The PDK used here is IHP SG13G2 with a modified .lib file: the timing, capacitance and power values were changed, while the .lef, .gds and wire RC files are unchanged. All results below are for the modified .lib, and differ from what the original PDK gives.

$ cat src/rtl/kernel_3x3_gauss.sv
// 3x3 Gaussian kernel (1-2-1 / 2-4-2 / 1-2-1) over a sliding window of
// pixel columns, with per-row/per-column edge zeroing and round-half-up output.
module kernel_3x3_gauss (
  input  logic       clk,
  input  logic       rst_n,
  input  logic [7:0] top,
  input  logic [7:0] mid,
  input  logic [7:0] bot,
  input  logic       valid_in,
  input  logic       top_edge,
  input  logic       bot_edge,
  input  logic       left_edge,
  input  logic       right_edge,
  output logic [7:0] pixel_out,
  output logic       valid_out
);

  localparam int unsigned PW = 8;
  localparam int unsigned SW = 12;
  localparam int unsigned NC = 3;

  // win[col][row]: col 0 oldest, col 2 newest; row 0 top, row 2 bottom
  logic [NC-1:0][NC-1:0][PW-1:0] win;
  logic [1:0]                    fill;
  logic [NC-1:0]                 row_zero;
  logic [NC-1:0]                 col_zero;
  logic [SW-1:0]                 sum;
  logic [SW-1:0]                 rounded;

  // Window shift, fill count and registered valid; rst_n is active-high here
  always_ff @(posedge clk) begin
    if (rst_n) begin
      win       <= '0;
      fill      <= '0;
      valid_out <= 1'b0;
    end else begin
      valid_out <= valid_in && (fill >= 2'd2);
      if (valid_in) begin
        win[0]    <= win[1];
        win[1]    <= win[2];
        win[2][0] <= top;
        win[2][1] <= mid;
        win[2][2] <= bot;
        if (fill != 2'd3) fill <= fill + 2'd1;
      end
    end
  end

  assign row_zero = {bot_edge, 1'b0, top_edge};
  assign col_zero = {right_edge, 1'b0, left_edge};

  // Masked weighted sum; a pixel flagged by both a row and a column edge is zeroed once
  always_comb begin
    sum = '0;
    for (int c = 0; c < NC; c++) begin
      for (int r = 0; r < NC; r++) begin
        if (!(row_zero[r] || col_zero[c])) begin
          if (r == 1 && c == 1)
            sum = sum + (SW'(win[c][r]) << 2);
          else if (r == 1 || c == 1)
            sum = sum + (SW'(win[c][r]) << 1);
          else
            sum = sum + SW'(win[c][r]);
        end
      end
    end
  end

  // Max sum 4080 + 8 still fits in 12 bits, so no saturation is needed
  assign rounded   = sum + SW'(8);
  assign pixel_out = rounded[SW-1:4];

endmodule

$ cat config.mk
export PLATFORM = ihp-sg13g2
export DESIGN_NAME = kernel_3x3_gauss
export DESIGN_NICKNAME = d
export VERILOG_FILES = /design/src/rtl/kernel_3x3_gauss.sv
export SDC_FILE = /design/constraint.sdc
export NUM_CORES = 1
export LEC_CHECK = 0
export BUFFER_PORTS_ARGS = -buffer_cell sg13g2_buf_4
export CORE_MARGIN = 22
export CORE_UTILIZATION = 52
export CTS_CLUSTER_DIAMETER = 150
export DETAILED_ROUTE_END_ITERATION = 16
export GPL_ROUTABILITY_DRIVEN = 0
export LIB_FILES = /design/modified/sg13g2_stdcell_typ_1p20V_25C.lib
export PLACE_DENSITY = 0.74
export SYNTH_ARGS = -nofsm -noshare
export SYNTH_HDL_FRONTEND = slang
export SYNTH_SLANG_ARGS = --single-unit
$ cat constraint.sdc
create_clock -name clk -period 7.4 [get_ports clk]
set_input_delay 1.11 -clock clk [delete_from_list [all_inputs] [get_ports clk]]
set_output_delay 1.11 -clock clk [all_outputs]
set_load 0.1 [all_outputs]
$ cat ihp-sg13g2_excerpts/config.mk
# Some lines of ihp-sg13g2/config.mk
# A value set with ?= is a default, which the design's own settings replace.
export DONT_USE_CELLS += \
sg13g2_lgcp_1 \
sg13g2_sighold \
sg13g2_slgcp_1 \
sg13g2_dfrbp_2
export MIN_ROUTING_LAYER    ?= Metal2
export MAX_ROUTING_LAYER    ?= Metal5
$ cat ihp-sg13g2_excerpts/tech.lef
# Some lines of ihp-sg13g2/lef/sg13g2_tech.lef
LAYER Metal2
  TYPE ROUTING ;
  DIRECTION VERTICAL ;
  PITCH 0.48 ;
  WIDTH 0.20 ;
END Metal2
LAYER Metal3
  TYPE ROUTING ;
  DIRECTION HORIZONTAL ;
  PITCH 0.42 ;
  WIDTH 0.20 ;
END Metal3
LAYER Metal4
  TYPE ROUTING ;
  DIRECTION VERTICAL ;
  PITCH 0.48 ;
  WIDTH 0.20 ;
END Metal4
LAYER Metal5
  TYPE ROUTING ;
  DIRECTION HORIZONTAL ;
  PITCH 0.42 ;
  WIDTH 0.20 ;
END Metal5
# Some lines of ihp-sg13g2/lef/sg13g2_stdcell.lef
SITE CoreSite
  CLASS CORE ;
  SIZE 0.48 BY 3.78 ;
END CoreSite
$ cat ihp-sg13g2_excerpts/setRC.tcl
# Some lines of ihp-sg13g2/setRC.tcl
# Resistance in kohm and capacitance in pF, per um of wire. Final timing uses extracted values instead.
set_layer_rc -layer Metal2 -resistance 2.53519E-03 -capacitance 1.69121E-04
set_layer_rc -layer Metal3 -resistance 1.54329E-03 -capacitance 1.82832E-04
set_layer_rc -layer Metal4 -resistance 6.31424E-04 -capacitance 1.66454E-04
set_layer_rc -layer Metal5 -resistance 6.84051E-04 -capacitance 8.57431E-05
set_wire_rc -signal -resistance 2.07259E-03 -capacitance 1.73072E-04
set_wire_rc -clock -resistance 2.48603E-03 -capacitance 1.44812E-04
$ cat ihp-sg13g2_excerpts/modified/cells.lib
/* Modified .lib (not the original IHP SG13G2 values) */
/* Excerpt of the modified library that the flow read. It holds, for a selection of cell families,
   the type with the most instances after synthesis. It also covers part of the worst setup path
   after synthesis. Delay tables are given for some arcs of that path, cut to the rows and columns
   near its slews and loads. Of an arc's conditions, only those that set its delay on the path are
   kept. The other tables are samples, cut to their first index points. Other cells, attributes and
   tables are omitted. */
/* /design/modified/sg13g2_stdcell_typ_1p20V_25C.lib (modified) */
library (sg13g2_stdcell_typ_1p20V_25C) {
  delay_model : table_lookup;
  capacitive_load_unit (1,pf);
  leakage_power_unit : "1pW";
  time_unit : "1ns";
  voltage_unit : "1V";
  nom_voltage : 1.2;
  power_lut_template (POWER_7x7ds1) {
    variable_1 : input_transition_time;
    variable_2 : total_output_net_capacitance;
  }
  lu_table_template (TIMING_DELAY_7x7ds1) {
    variable_1 : input_net_transition;
    variable_2 : total_output_net_capacitance;
  }
  power_lut_template (passive_POWER_7x1ds1) {
    variable_1 : input_transition_time;
  }
  cell (sg13g2_a21oi_1) {
    area : 9.072;
    cell_leakage_power : 178.584;
    pin (Y) {
      direction : "output";
      function : "!((A1*A2)+B1)";
      max_capacitance : 0.3;
      internal_power () {
        related_pin : "B1";
        rise_power (POWER_7x7ds1) {
          index_1 ("0.0186, 0.0966");
          index_2 ("0.001, 0.0234");
          values ( \
            "0.00216068, 0.00259179", \
            "0.00210341, 0.00235201" \
          );
        }
      }
    }
    pin (A1) {
      direction : "input";
      capacitance : 0.00358656;
    }
    pin (A2) {
      direction : "input";
      capacitance : 0.00362889;
    }
    pin (B1) {
      direction : "input";
      capacitance : 0.00342517;
    }
  }
  cell (sg13g2_a221oi_1) {
    area : 14.5152;
    pin (Y) {
      direction : "output";
      function : "!((A1*A2)+(B1*B2)+C1)";
      max_capacitance : 0.3;
      timing () {
        related_pin : "C1";
        timing_sense : negative_unate;
        timing_type : combinational;
        when : "(!A1 * !A2 * B1 * !B2)";
        cell_fall (TIMING_DELAY_7x7ds1) {
          index_1 ("0.0186, 0.0966, 0.174");
          index_2 ("0.001, 0.0234");
          values ( \
            "0.0153513, 0.0467621", \
            "0.0306502, 0.0751776", \
            "0.0389138, 0.0965917" \
          );
        }
      }
    }
    pin (A1) {
      direction : "input";
      capacitance : 0.00353019;
    }
    pin (A2) {
      direction : "input";
      capacitance : 0.00357294;
    }
    pin (B1) {
      direction : "input";
      capacitance : 0.00348019;
    }
    pin (B2) {
      direction : "input";
      capacitance : 0.0035945;
    }
    pin (C1) {
      direction : "input";
      capacitance : 0.00339852;
    }
  }
  cell (sg13g2_and2_1) {
    area : 9.072;
    cell_leakage_power : 158.251;
    pin (X) {
      direction : "output";
      function : "(A*B)";
      max_capacitance : 0.3;
    }
    pin (A) {
      direction : "input";
      capacitance : 0.00259341;
    }
    pin (B) {
      direction : "input";
      capacitance : 0.00258684;
    }
  }
  cell (sg13g2_and4_1) {
    area : 14.5152;
    pin (X) {
      direction : "output";
      function : "(A*B*C*D)";
      max_capacitance : 0.3;
      timing () {
        related_pin : "D";
        timing_sense : positive_unate;
        timing_type : combinational;
        cell_rise (TIMING_DELAY_7x7ds1) {
          index_1 ("0.0186, 0.0966");
          index_2 ("0.001, 0.0234, 0.039");
          values ( \
            "0.153636, 0.244766, 0.294846", \
            "0.184381, 0.275933, 0.325873" \
          );
        }
      }
    }
    pin (A) {
      direction : "input";
      capacitance : 0.00241717;
    }
    pin (B) {
      direction : "input";
      capacitance : 0.00254571;
    }
    pin (C) {
      direction : "input";
      capacitance : 0.00254101;
    }
    pin (D) {
      direction : "input";
      capacitance : 0.00254913;
    }
  }
  cell (sg13g2_buf_1) {
    area : 7.2576;
    cell_leakage_power : 159.96;
    pin (X) {
      direction : "output";
      function : "A";
      max_capacitance : 0.3;
    }
    pin (A) {
      direction : "input";
      capacitance : 0.00239919;
    }
  }
  cell (sg13g2_buf_4) {
    area : 14.5152;
    pin (X) {
      direction : "output";
      function : "A";
      max_capacitance : 1.2;
      timing () {
        related_pin : "A";
        timing_sense : positive_unate;
        timing_type : combinational;
        cell_fall (TIMING_DELAY_7x7ds1) {
          index_1 ("0.0186, 0.0966");
          index_2 ("0.001, 0.0936");
          values ( \
            "0.0562001, 0.113981", \
            "0.0898606, 0.14855" \
          );
        }
      }
    }
    pin (A) {
      direction : "input";
      capacitance : 0.00392428;
    }
  }
  cell (sg13g2_dfrbpq_1) {
    area : 48.9888;
    cell_leakage_power : 587.093;
    pin (Q) {
      direction : "output";
      function : "IQ";
      max_capacitance : 0.3;
      timing () {
        related_pin : "CLK";
        timing_sense : non_unate;
        timing_type : rising_edge;
        cell_rise (TIMING_DELAY_7x7ds1) {
          index_1 ("0.0186, 0.0966, 0.174");
          index_2 ("0.001, 0.0234");
          values ( \
            "0.107855, 0.152874", \
            "0.133779, 0.179194", \
            "0.151491, 0.196822" \
          );
        }
      }
    }
    pin (CLK) {
      direction : "input";
      capacitance : 0.00324053;
      internal_power () {
        rise_power (passive_POWER_7x1ds1) {
          index_1 ("0.0186, 0.0966");
          values ( \
            "0.00905838, 0.00874161" \
          );
        }
      }
    }
    pin (D) {
      direction : "input";
      capacitance : 0.00166096;
    }
    pin (RESET_B) {
      direction : "input";
      capacitance : 0.00595139;
    }
    ff (IQ,IQN) {
      clear : "RESET_B'";
      clocked_on : "CLK";
      next_state : "D";
    }
  }
  cell (sg13g2_inv_1) {
    area : 5.4432;
    cell_leakage_power : 99.5451;
    pin (Y) {
      direction : "output";
      function : "!(A)";
      max_capacitance : 0.3;
      timing () {
        related_pin : "A";
        timing_sense : negative_unate;
        timing_type : combinational;
        cell_rise (TIMING_DELAY_7x7ds1) {
          index_1 ("0.0186, 0.0966");
          index_2 ("0.001, 0.0234, 0.039");
          values ( \
            "0.0205647, 0.0848969, 0.128137", \
            "0.0398334, 0.127379, 0.172342" \
          );
        }
      }
    }
    pin (A) {
      direction : "input";
      capacitance : 0.00346961;
    }
  }
  cell (sg13g2_mux2_1) {
    area : 18.144;
    cell_leakage_power : 226.632;
    pin (X) {
      direction : "output";
      function : "(!S*A0)+(S*A1)";
      max_capacitance : 0.3;
      timing () {
        related_pin : "S";
        timing_sense : negative_unate;
        timing_type : combinational;
        when : "(A0 * !A1)";
        cell_fall (TIMING_DELAY_7x7ds1) {
          index_1 ("0.0186, 0.0966");
          index_2 ("0.001, 0.0234, 0.039");
          values ( \
            "0.0803921, 0.118717, 0.13967", \
            "0.0997554, 0.138038, 0.159063" \
          );
        }
      }
    }
    pin (A0) {
      direction : "input";
      capacitance : 0.00330885;
    }
    pin (A1) {
      direction : "input";
      capacitance : 0.00343269;
    }
    pin (S) {
      direction : "input";
      capacitance : 0.00600987;
    }
  }
  cell (sg13g2_nand2_1) {
    area : 7.2576;
    cell_leakage_power : 116.994;
    pin (Y) {
      direction : "output";
      function : "!(A*B)";
      max_capacitance : 0.3;
      internal_power () {
        related_pin : "B";
        rise_power (POWER_7x7ds1) {
          index_1 ("0.0186, 0.0966");
          index_2 ("0.001, 0.0234");
          values ( \
            "0.00212915, 0.00229019", \
            "0.00196264, 0.0021416" \
          );
        }
      }
    }
    pin (A) {
      direction : "input";
      capacitance : 0.00366513;
    }
    pin (B) {
      direction : "input";
      capacitance : 0.00378221;
    }
  }
  cell (sg13g2_nand4_1) {
    area : 10.8864;
    pin (Y) {
      direction : "output";
      function : "!(A*B*C*D)";
      max_capacitance : 0.3;
      timing () {
        related_pin : "A";
        timing_sense : negative_unate;
        timing_type : combinational;
        cell_fall (TIMING_DELAY_7x7ds1) {
          index_1 ("0.0186, 0.0966, 0.174");
          index_2 ("0.039, 0.0648, 0.108");
          values ( \
            "0.294146, 0.460006, 0.737834", \
            "0.321821, 0.488082, 0.766001", \
            "0.349716, 0.516043, 0.794083" \
          );
        }
      }
    }
    pin (A) {
      direction : "input";
      capacitance : 0.00364621;
    }
    pin (B) {
      direction : "input";
      capacitance : 0.00382313;
    }
    pin (C) {
      direction : "input";
      capacitance : 0.00384692;
    }
    pin (D) {
      direction : "input";
      capacitance : 0.00380916;
    }
  }
  cell (sg13g2_nor2_1) {
    area : 7.2576;
    cell_leakage_power : 62.1926;
    pin (Y) {
      direction : "output";
      function : "!(A+B)";
      max_capacitance : 0.3;
    }
    pin (A) {
      direction : "input";
      capacitance : 0.00297987;
    }
    pin (B) {
      direction : "input";
      capacitance : 0.00286068;
    }
  }
  cell (sg13g2_nor3_1) {
    area : 9.072;
    pin (Y) {
      direction : "output";
      function : "!(A+B+C)";
      max_capacitance : 0.3;
      timing () {
        related_pin : "B";
        timing_sense : negative_unate;
        timing_type : combinational;
        cell_fall (TIMING_DELAY_7x7ds1) {
          index_1 ("0.0186, 0.0966, 0.174");
          index_2 ("0.001, 0.0234");
          values ( \
            "0.0248978, 0.0698977", \
            "0.0505326, 0.112308", \
            "0.0649613, 0.144422" \
          );
        }
      }
    }
    pin (A) {
      direction : "input";
      capacitance : 0.00295076;
    }
    pin (B) {
      direction : "input";
      capacitance : 0.00296181;
    }
    pin (C) {
      direction : "input";
      capacitance : 0.00284078;
    }
  }
  cell (sg13g2_o21ai_1) {
    area : 9.072;
    cell_leakage_power : 111.443;
    pin (Y) {
      direction : "output";
      function : "!((A1+A2)*B1)";
      max_capacitance : 0.3;
      timing () {
        related_pin : "A1";
        timing_sense : negative_unate;
        timing_type : combinational;
        cell_rise (TIMING_DELAY_7x7ds1) {
          index_1 ("0.0186, 0.0966, 0.174");
          index_2 ("0.001, 0.0234, 0.039");
          values ( \
            "0.051468, 0.172193, 0.254858", \
            "0.0734182, 0.197145, 0.280027", \
            "0.0876907, 0.218499, 0.301685" \
          );
        }
      }
    }
    pin (A1) {
      direction : "input";
      capacitance : 0.00323669;
    }
    pin (A2) {
      direction : "input";
      capacitance : 0.00320698;
    }
    pin (B1) {
      direction : "input";
      capacitance : 0.00308124;
    }
  }
  cell (sg13g2_or2_1) {
    area : 9.072;
    cell_leakage_power : 126.385;
    pin (X) {
      direction : "output";
      function : "(A+B)";
      max_capacitance : 0.3;
      timing () {
        related_pin : "A";
        timing_sense : positive_unate;
        timing_type : combinational;
        cell_rise (TIMING_DELAY_7x7ds1) {
          index_1 ("0.0186, 0.0966");
          index_2 ("0.001, 0.0234, 0.039");
          values ( \
            "0.0467844, 0.101543, 0.137592", \
            "0.0776302, 0.132823, 0.168917" \
          );
        }
      }
    }
    pin (A) {
      direction : "input";
      capacitance : 0.00311063;
    }
    pin (B) {
      direction : "input";
      capacitance : 0.00289437;
    }
  }
  cell (sg13g2_tiehi) {
    area : 7.2576;
    cell_leakage_power : 78.9699;
    pin (L_HI) {
      direction : "output";
      function : "1";
    }
  }
  cell (sg13g2_xnor2_1) {
    area : 14.5152;
    cell_leakage_power : 202.558;
    pin (Y) {
      direction : "output";
      function : "!(A^B)";
      max_capacitance : 0.3;
    }
    pin (A) {
      direction : "input";
      capacitance : 0.00618397;
    }
    pin (B) {
      direction : "input";
      capacitance : 0.00559714;
    }
  }
  cell (sg13g2_xor2_1) {
    area : 14.5152;
    pin (X) {
      direction : "output";
      function : "(A^B)";
      max_capacitance : 0.3;
      timing () {
        related_pin : "B";
        timing_sense : positive_unate;
        timing_type : combinational;
        when : "!A";
        cell_rise (TIMING_DELAY_7x7ds1) {
          index_1 ("0.0186, 0.0966, 0.174");
          index_2 ("0.001, 0.0234, 0.039");
          values ( \
            "0.072613, 0.197247, 0.28345", \
            "0.102991, 0.229731, 0.316665", \
            "0.123644, 0.250458, 0.337382" \
          );
        }
      }
      timing () {
        related_pin : "B";
        timing_sense : non_unate;
        timing_type : combinational;
        cell_rise (TIMING_DELAY_7x7ds1) {
          index_1 ("0.0186, 0.0966, 0.174");
          index_2 ("0.001, 0.0234, 0.039");
          values ( \
            "0.0488727, 0.177623, 0.265099", \
            "0.074407, 0.208839, 0.296747", \
            "0.0890129, 0.235169, 0.324167" \
          );
        }
      }
    }
    pin (A) {
      direction : "input";
      capacitance : 0.0063198;
    }
    pin (B) {
      direction : "input";
      capacitance : 0.00564917;
    }
  }
}
The following results are with the modified .lib, not the original.
-- Word level (Yosys, flattened, before mapping)
Cells that the tools add are included.
- $add $sub $neg: 10
- $mul: 0
- divide/modulo/power cells: 0
- magnitude comparators: 1
- eq/ne operators: 1
- shift operators: 0
- muxes and demuxes: 8
- bitwise gates (word level): 0
- reduce and logical (&&, ||, !) cells: 6
- operator list (operator ; number):
    12-bit 2-to-1 mux ; 7
    12-bit by 9-bit adder with 12-bit output ; 4
    12-bit by 8-bit adder with 12-bit output ; 3
    12-bit by 10-bit adder with 12-bit output ; 1
    12-bit by 4-bit adder with 12-bit output (second input constant) ; 1
    8-bit 2-to-1 mux ; 1
    1-bit logical OR ; 4
    2-bit by 1-bit adder with 2-bit output (second input constant) ; 1
    2-bit >= comparator (second input constant) ; 1
    2-bit inequality test (second input constant) ; 1
    2-bit AND reduction ; 1
    1-bit logical AND ; 1
- register bits after elaboration: 75
- latch bits: 0
- memory bits (writable): 0
- bits in read-only memories: 0
- input port bits: 31
- output and inout bits: 9
- logic and storage cells: 37
- memories kept: 0

-- Logic depth before layout (Yosys ltp)
- depth after elaboration: 18
- depth in mapped cells: 37
- mapped depth without buffers: 26

-- Worst setup path after synthesis
OpenSTA, ideal clock, no wires.
- path type: input-to-output
- start: in top_edge
- end: out pixel_out[7]
- arrival time: 5.542 ns
- data required time: 6.290 ns
- slack: 0.748 ns
- stages: 33
- buffers on the path: 7
- path through: buf_8 > nand2b_2 > xor2_1 > nand3_1 > and3_1 > buf_4 > o21ai_1 > buf_4 > xnor2_1 > and2_1 > mux2_1 > nor3_1 > and4_1 > buf_4 > nor2_1 > o21ai_1 > and3_1 > buf_2 > xnor2_1 > o21ai_1 > buf_2 > a21o_1 > and3_2 > buf_4 > and4_1 > a221oi_1 > and4_1 > nor3_2 > xor2_1 > xnor2_1 > nor3_1 > o21ai_1 > nand4_1
- longest elaborated chain between the ends: 18
- elaborated cells between the ends (all ways): 19
- classes of those cells: add/sub: 9; mux: 8; reduce/logical: 2
- RTL lines (element ; line ; text):
    start: declaration ; 10 ; input logic top_edge,
    1-bit logical OR ; 57 ; if (!(row_zero[r] || col_zero[c])) begin
    8-bit 2-to-1 mux ; 57 ;
    12-bit by 9-bit adder with 12-bit output ; 61 ; sum = sum + (SW'(win[c][r]) << 1);
    12-bit 2-to-1 mux ; 57 ;
    12-bit by 8-bit adder with 12-bit output ; 63 ; sum = sum + SW'(win[c][r]);
    12-bit 2-to-1 mux ; 57 ;
    12-bit by 9-bit adder with 12-bit output ; 61 ;
    12-bit 2-to-1 mux ; 57 ;
    [2 not listed] ; - ;
    12-bit 2-to-1 mux ; 57 ;
    12-bit by 8-bit adder with 12-bit output ; 63 ;
    12-bit 2-to-1 mux (*) ; 57 ;
    12-bit by 9-bit adder with 12-bit output ; 61 ;
    12-bit 2-to-1 mux (*) ; 57 ;
    12-bit by 8-bit adder with 12-bit output ; 63 ;
    12-bit 2-to-1 mux (*) ; 57 ;
    12-bit by 4-bit adder with 12-bit output (*) ; 70 ; assign rounded = sum + SW'(8);
    end: declaration ; 14 ; output logic [7:0] pixel_out,
Every way passes the cells marked *; elsewhere a longest branch is shown, timed or not.

-- Worst setup path after layout
- start: in top_edge
- end: out pixel_out[6]
The elaborated chain is that of the path after synthesis.

-- Use of the excerpt's cells after synthesis
- cells by type (cell type ; number ; area of all instances (µm²)):
    nand2_1 ; 186 ; 1349.9
    a21oi_1 ; 158 ; 1433.4
    buf_1 ; 125 ; 907.2
    nor2_1 ; 113 ; 820.1
    o21ai_1 ; 84 ; 762.0
    dfrbpq_1 ; 75 ; 3674.2
    xnor2_1 ; 61 ; 885.4
    inv_1 ; 56 ; 304.8
    nor3_1 ; 45 ; 408.2
    and2_1 ; 38 ; 344.7
    mux2_1 ; 37 ; 671.3
    nand4_1 ; 37 ; 402.8
    a221oi_1 ; 33 ; 479.0
    or2_1 ; 21 ; 190.5
    xor2_1 ; 16 ; 232.2
    and4_1 ; 14 ; 203.2
    buf_4 ; 6 ; 87.1
    tiehi ; 1 ; 7.3
    other types (23) ; 392 ; 4292.2
    total ; 1498 ; 17455.7

-- Worst setup path after synthesis, arc by arc
OpenSTA, ideal clock, no wires.
- path type: input-to-output
- input arrival: 1.1100 ns
- arcs (cell type ; pins ; transitions ; input slew (ns) ; fanout ; load capacitance (pF) ; arc delay (ns)):
    buf_8 ; A to X ; fall to fall ; 0.0000 ; 7 ; 0.0205 ; 0.0549
    nand2b_2 ; A_N to Y ; fall to fall ; 0.0204 ; 2 ; 0.0111 ; 0.0886
    xor2_1 ; B to X ; fall to rise ; 0.0408 ; 7 ; 0.0343 ; 0.2478
    nand3_1 ; C to Y ; rise to fall ; 0.2983 ; 5 ; 0.0172 ; 0.1965
    and3_1 ; C to X ; fall to fall ; 0.1507 ; 1 ; 0.0038 ; 0.1466
    buf_4 ; A to X ; fall to fall ; 0.0308 ; 5 ; 0.0180 ; 0.0721
    o21ai_1 ; A1 to Y ; fall to rise ; 0.0262 ; 1 ; 0.0041 ; 0.0703
    buf_4 ; A to X ; rise to rise ; 0.0628 ; 5 ; 0.0199 ; 0.0991
    xnor2_1 ; B to Y ; rise to rise ; 0.0348 ; 8 ; 0.0307 ; 0.2230
    and2_1 ; B to X ; rise to rise ; 0.2704 ; 3 ; 0.0136 ; 0.2005
    mux2_1 ; S to X ; rise to fall ; 0.0787 ; 1 ; 0.0028 ; 0.0983
    nor3_1 ; C to Y ; fall to rise ; 0.0204 ; 3 ; 0.0102 ; 0.1260
    [9 not listed] ; - ; - ; - ; - ; - ; -
    a21o_1 ; A2 to X ; rise to rise ; 0.0436 ; 1 ; 0.0026 ; 0.0613
    and3_2 ; B to X ; rise to rise ; 0.0172 ; 1 ; 0.0041 ; 0.1392
    buf_4 ; A to X ; rise to rise ; 0.0397 ; 6 ; 0.0202 ; 0.0881
    and4_1 ; D to X ; rise to rise ; 0.0343 ; 1 ; 0.0035 ; 0.1700
    a221oi_1 ; C1 to Y ; rise to fall ; 0.0486 ; 3 ; 0.0131 ; 0.0409
    and4_1 ; B to X ; fall to fall ; 0.0738 ; 1 ; 0.0056 ; 0.1184
    nor3_2 ; B to Y ; fall to rise ; 0.0357 ; 1 ; 0.0057 ; 0.0831
    xor2_1 ; B to X ; rise to rise ; 0.0690 ; 5 ; 0.0194 ; 0.1955
    xnor2_1 ; B to Y ; rise to rise ; 0.1851 ; 2 ; 0.0094 ; 0.1498
    nor3_1 ; B to Y ; rise to fall ; 0.1260 ; 1 ; 0.0030 ; 0.0622
    o21ai_1 ; A2 to Y ; fall to rise ; 0.0430 ; 1 ; 0.0037 ; 0.0669
    nand4_1 ; A to Y ; rise to fall ; 0.0588 ; 1 ; 0.1000 ; 0.7009
- arrival time: 5.5425 ns
- data required time: 6.2900 ns
- slack: 0.7475 ns

The following results are with the modified .lib, not the original.
==> impl_metrics.json <==
{
  "status": "finished, violations left",
  "violations": "fanout limit",
  "syn-instance-count": 1498,
  "taps": 0,
  "via_per_inst": 6.62,
  "first_global_vias": 9797,
  "die_h_um": 227,
  "r2r_cells": 3,
  "worstHoldStart": "fill[1]",
  "numCtsBuffers": 17,
  "layout_commonest_cell": "nand2_1",
  "synth.distinct_cells": 41,
  "yosysWarningCount": 1,
  "slew_viol_final": 0,
  "ys.flop_type": "dfrbpq_1",
  "cts_tree": "done",
  "initial_core_util_pct": 52.6,
  "dieArea_um2": 51600,
  "p_total_w": 0.00128,
  "antenna_found_initial": 0,
  "htreeDepth": 4,
  "p_leak_nw": 1280,
  "tightest_slew_ns": 0.525,
  "setup_violations": 0,
  "holdPathEnd": "fill[1]",
  "skew_ns": 0.00531,
  "core_um2": 33200,
  "synth_area_per_cell_um2": 11.7,
  "firstDrtPassIters": 4,
  "dpl.hpwl_um": 28800,
  "startpoint_type": "input pin",
  "ys_seq_area_share_pct": 21.0,
  "r2r_slack_ns": 6.87,
  "overflow": 0,
  "critPathLaunch": "top_edge",
  "diodes": 0,
  "dp_slack_ns": 0.497,
  "cp_slowest_stage_delay_ns": 0.43,
  "crit_type": "in2out",
  "reg2reg_from": "win[54]",
  "relSlewSlack_pct": 79.0,
  "grt_max_degree": 17,
  "clock.fmax_mhz": 145,
  "routed_wl_um": 36700,
  "cpMostUsedCell": "nor2_1",
  "hold_slack_ns": 0.203,
  "top_layer": "Metal5",
  "wl_per_cell_um": 23.2,
  "drive_gt1_share_pct": 5.05,
  "min_period_ns": 6.88,
  "vias": 10500,
  "rsz0062_at_grt": "false",
  "nFillCells": 1954,
  "worstPathRequired_ns": 6.29,
  "slowest_stage": "nor3_1",
  "synth-seq-cells": 75,
  "reg2reg_to": "win[30]",
  "ir_drop_v": 0.00256,
  "num_rows": 48,
  "areaGrowthSynthToFinish_pct": 8.26,
  "hold_violations": 0,
  "crit_arrival_ns": 5.77,
  "io_pins": 40,
  "numPortBuffers": 39,
  "synth_area_um2": 17500,
  "drtIter0Drc": 635,
  "maxCapViolCount": 0,
  "fin_tns_setup_ns": 0,
  "metal3_length_um": 15100,
  "clk_pin_slew_ns": 0.03,
  "drt-metal2-wl_um": 19600,
  "final_cell_mix": "nand2_1, a21oi_1, nor2_1",
  "powerDensity_nw_per_um2": 67.8,
  "end_kind": "output pin",
  "cts_root_buf": "buf_8",
  "hold_path_class": "reg2reg",
  "whs_path_depth": 2,
  "clock_path_buffers": 2,
  "fin_crit_sh_pct": 92.9,
  "drv_fanout": 1,
  "crit_fanout": 8,
  "grt_util_all_layers_pct": 9.43,
  "clock_latency_ns": 0.28,
  "place_area_um2": 18100,
  "layout.nets": 1612,
  "postRouteAntennaNets": 0,
  "final_area_um2": 18900,
  "grt_pass1_wl_um": 59600,
  "post_cts_resized": 0,
  "wl_metal4_um": 1940,
  "drc": 0,
  "cts_sinks": 75,
  "setup_slack_ns": 0.522,
  "dieWidth_um": 227
}
report_power, final:
group | switching (W) | internal [W]
Clock | 0.000160 | 0.000386
Sequential | 0.0000138 | 0.000464
Combinational | 0.000161 | 0.0000960
Total | 0.000335 | 0.000945
final cells by class:
cell class / instances / area (um2) / share of cell area (%)
clock inverter: 5 / 27.2 / 0.144
multi-input combinational: 1220 / 12300 / 65.2
inverter: 57 / 312 / 1.65
sequential: 75 / 3670 / 19.4
tie: 75 / 544 / 2.88
clock buffer: 17 / 749 / 3.97
timing repair buffer: 135 / 1260 / 6.69
sequential cells by signal (all words and copies together), names as in the netlist:
name and flops:
valid_out 1, win 72, fill 2
worst max-delay path by stage:
| stage | endpoint | slack, ns |
|---|---|---|
| floorplan | pixel_out[7] | 0.75 |
| global placement | pixel_out[7] | 0.70 |
| detailed placement | pixel_out[7] | 0.50 |
| CTS | pixel_out[7] | 0.46 |
| global route | pixel_out[7] | 0.005 |
| finish | pixel_out[6] | 0.52 |
routing by layer:
| metal | vias to the layer above | track usage [%] |
|---|---|---|
| Metal1 | 5355 | - |
| Metal2 | 4768 | 25.1 |
| Metal5 | - | 0 |
| Metal4 | 6 | 0.0514 |
| Metal3 | 352 | 13.8 |
cells by family after synthesis:
logic type	count (synthesis)	synth area share, %
AND/OR/NAND/NOR	770	40.3
AO/OA/AOI/OAI	332	19.3
buffers and inverters	202	8.29
XOR/XNOR	77	6.40
flip-flops	75	21.0
multiplexers	41	4.62
other	1	0.0416
through the flow:
| step | std cells | utilization (%) |
|---|---|---|
| finish | 1584 | 57.0 |
| global route | 1584 | 57.0 |
| detailed placement | 1556 | 54.5 |
| global placement | 1556 | 54.5 |
| CTS | 1578 | 56.8 |
| floorplan | 1572 | - |
cell usage after synthesis (2+ instances only):
| cell type | n | share of area, % |
|---|---|---|
| nand2_1 | 186 | 7.7 |
| a21oi_1 | 158 | 8.2 |
| buf_1 | 125 | 5.2 |
| nor2_1 | 113 | 4.7 |
| nand2b_1 | 98 | 5.1 |
| o21ai_1 | 84 | 4.4 |
| dfrbpq_1 | 75 | 21 |
| nand3_1 | 69 | 3.6 |
| xnor2_1 | 61 | 5.1 |
| inv_1 | 56 | 1.7 |
| nor3_1 | 45 | 2.3 |
| nor4_1 | 42 | 2.6 |
| and2_1 | 38 | 2.0 |
| a21o_1 | 37 | 2.7 |
| mux2_1 | 37 | 3.8 |
| nand4_1 | 37 | 2.3 |
| a221oi_1 | 33 | 2.7 |
| nor2b_1 | 23 | 1.2 |
| or2_1 | 21 | 1.1 |
| nand3b_1 | 20 | 1.5 |
| and3_1 | 19 | 1.4 |
| a22oi_1 | 18 | 1.1 |
| xor2_1 | 16 | 1.3 |
| or4_1 | 15 | 1.2 |
| and4_1 | 14 | 1.2 |
| buf_2 | 13 | 0.68 |
| or3_1 | 11 | 0.80 |
| buf_4 | 6 | 0.50 |
| nor2_2 | 6 | 0.37 |
| nor4_2 | 4 | 0.50 |
| and3_2 | 3 | 0.22 |
| mux4_1 | 3 | 0.65 |
| nor3_2 | 3 | 0.28 |
| a21oi_2 | 2 | 0.17 |
worst max-delay path: cells and delay by family:
kind | cells | cell delay (ns)
AO/OA/AOI/OAI | 5 | 0.72
XOR/XNOR | 3 | 0.64
buffers and inverters | 5 | 0.65
multiplexers | 2 | 0.29
AND/OR/NAND/NOR | 16 | 2.35
repair_timing:
action / CTS / global route
endpoints found under the setup margin: 0 / 3
hold buffers: 0 / 0
setup buffers: 0 / 6
Power figures use the tool's default switching activity.
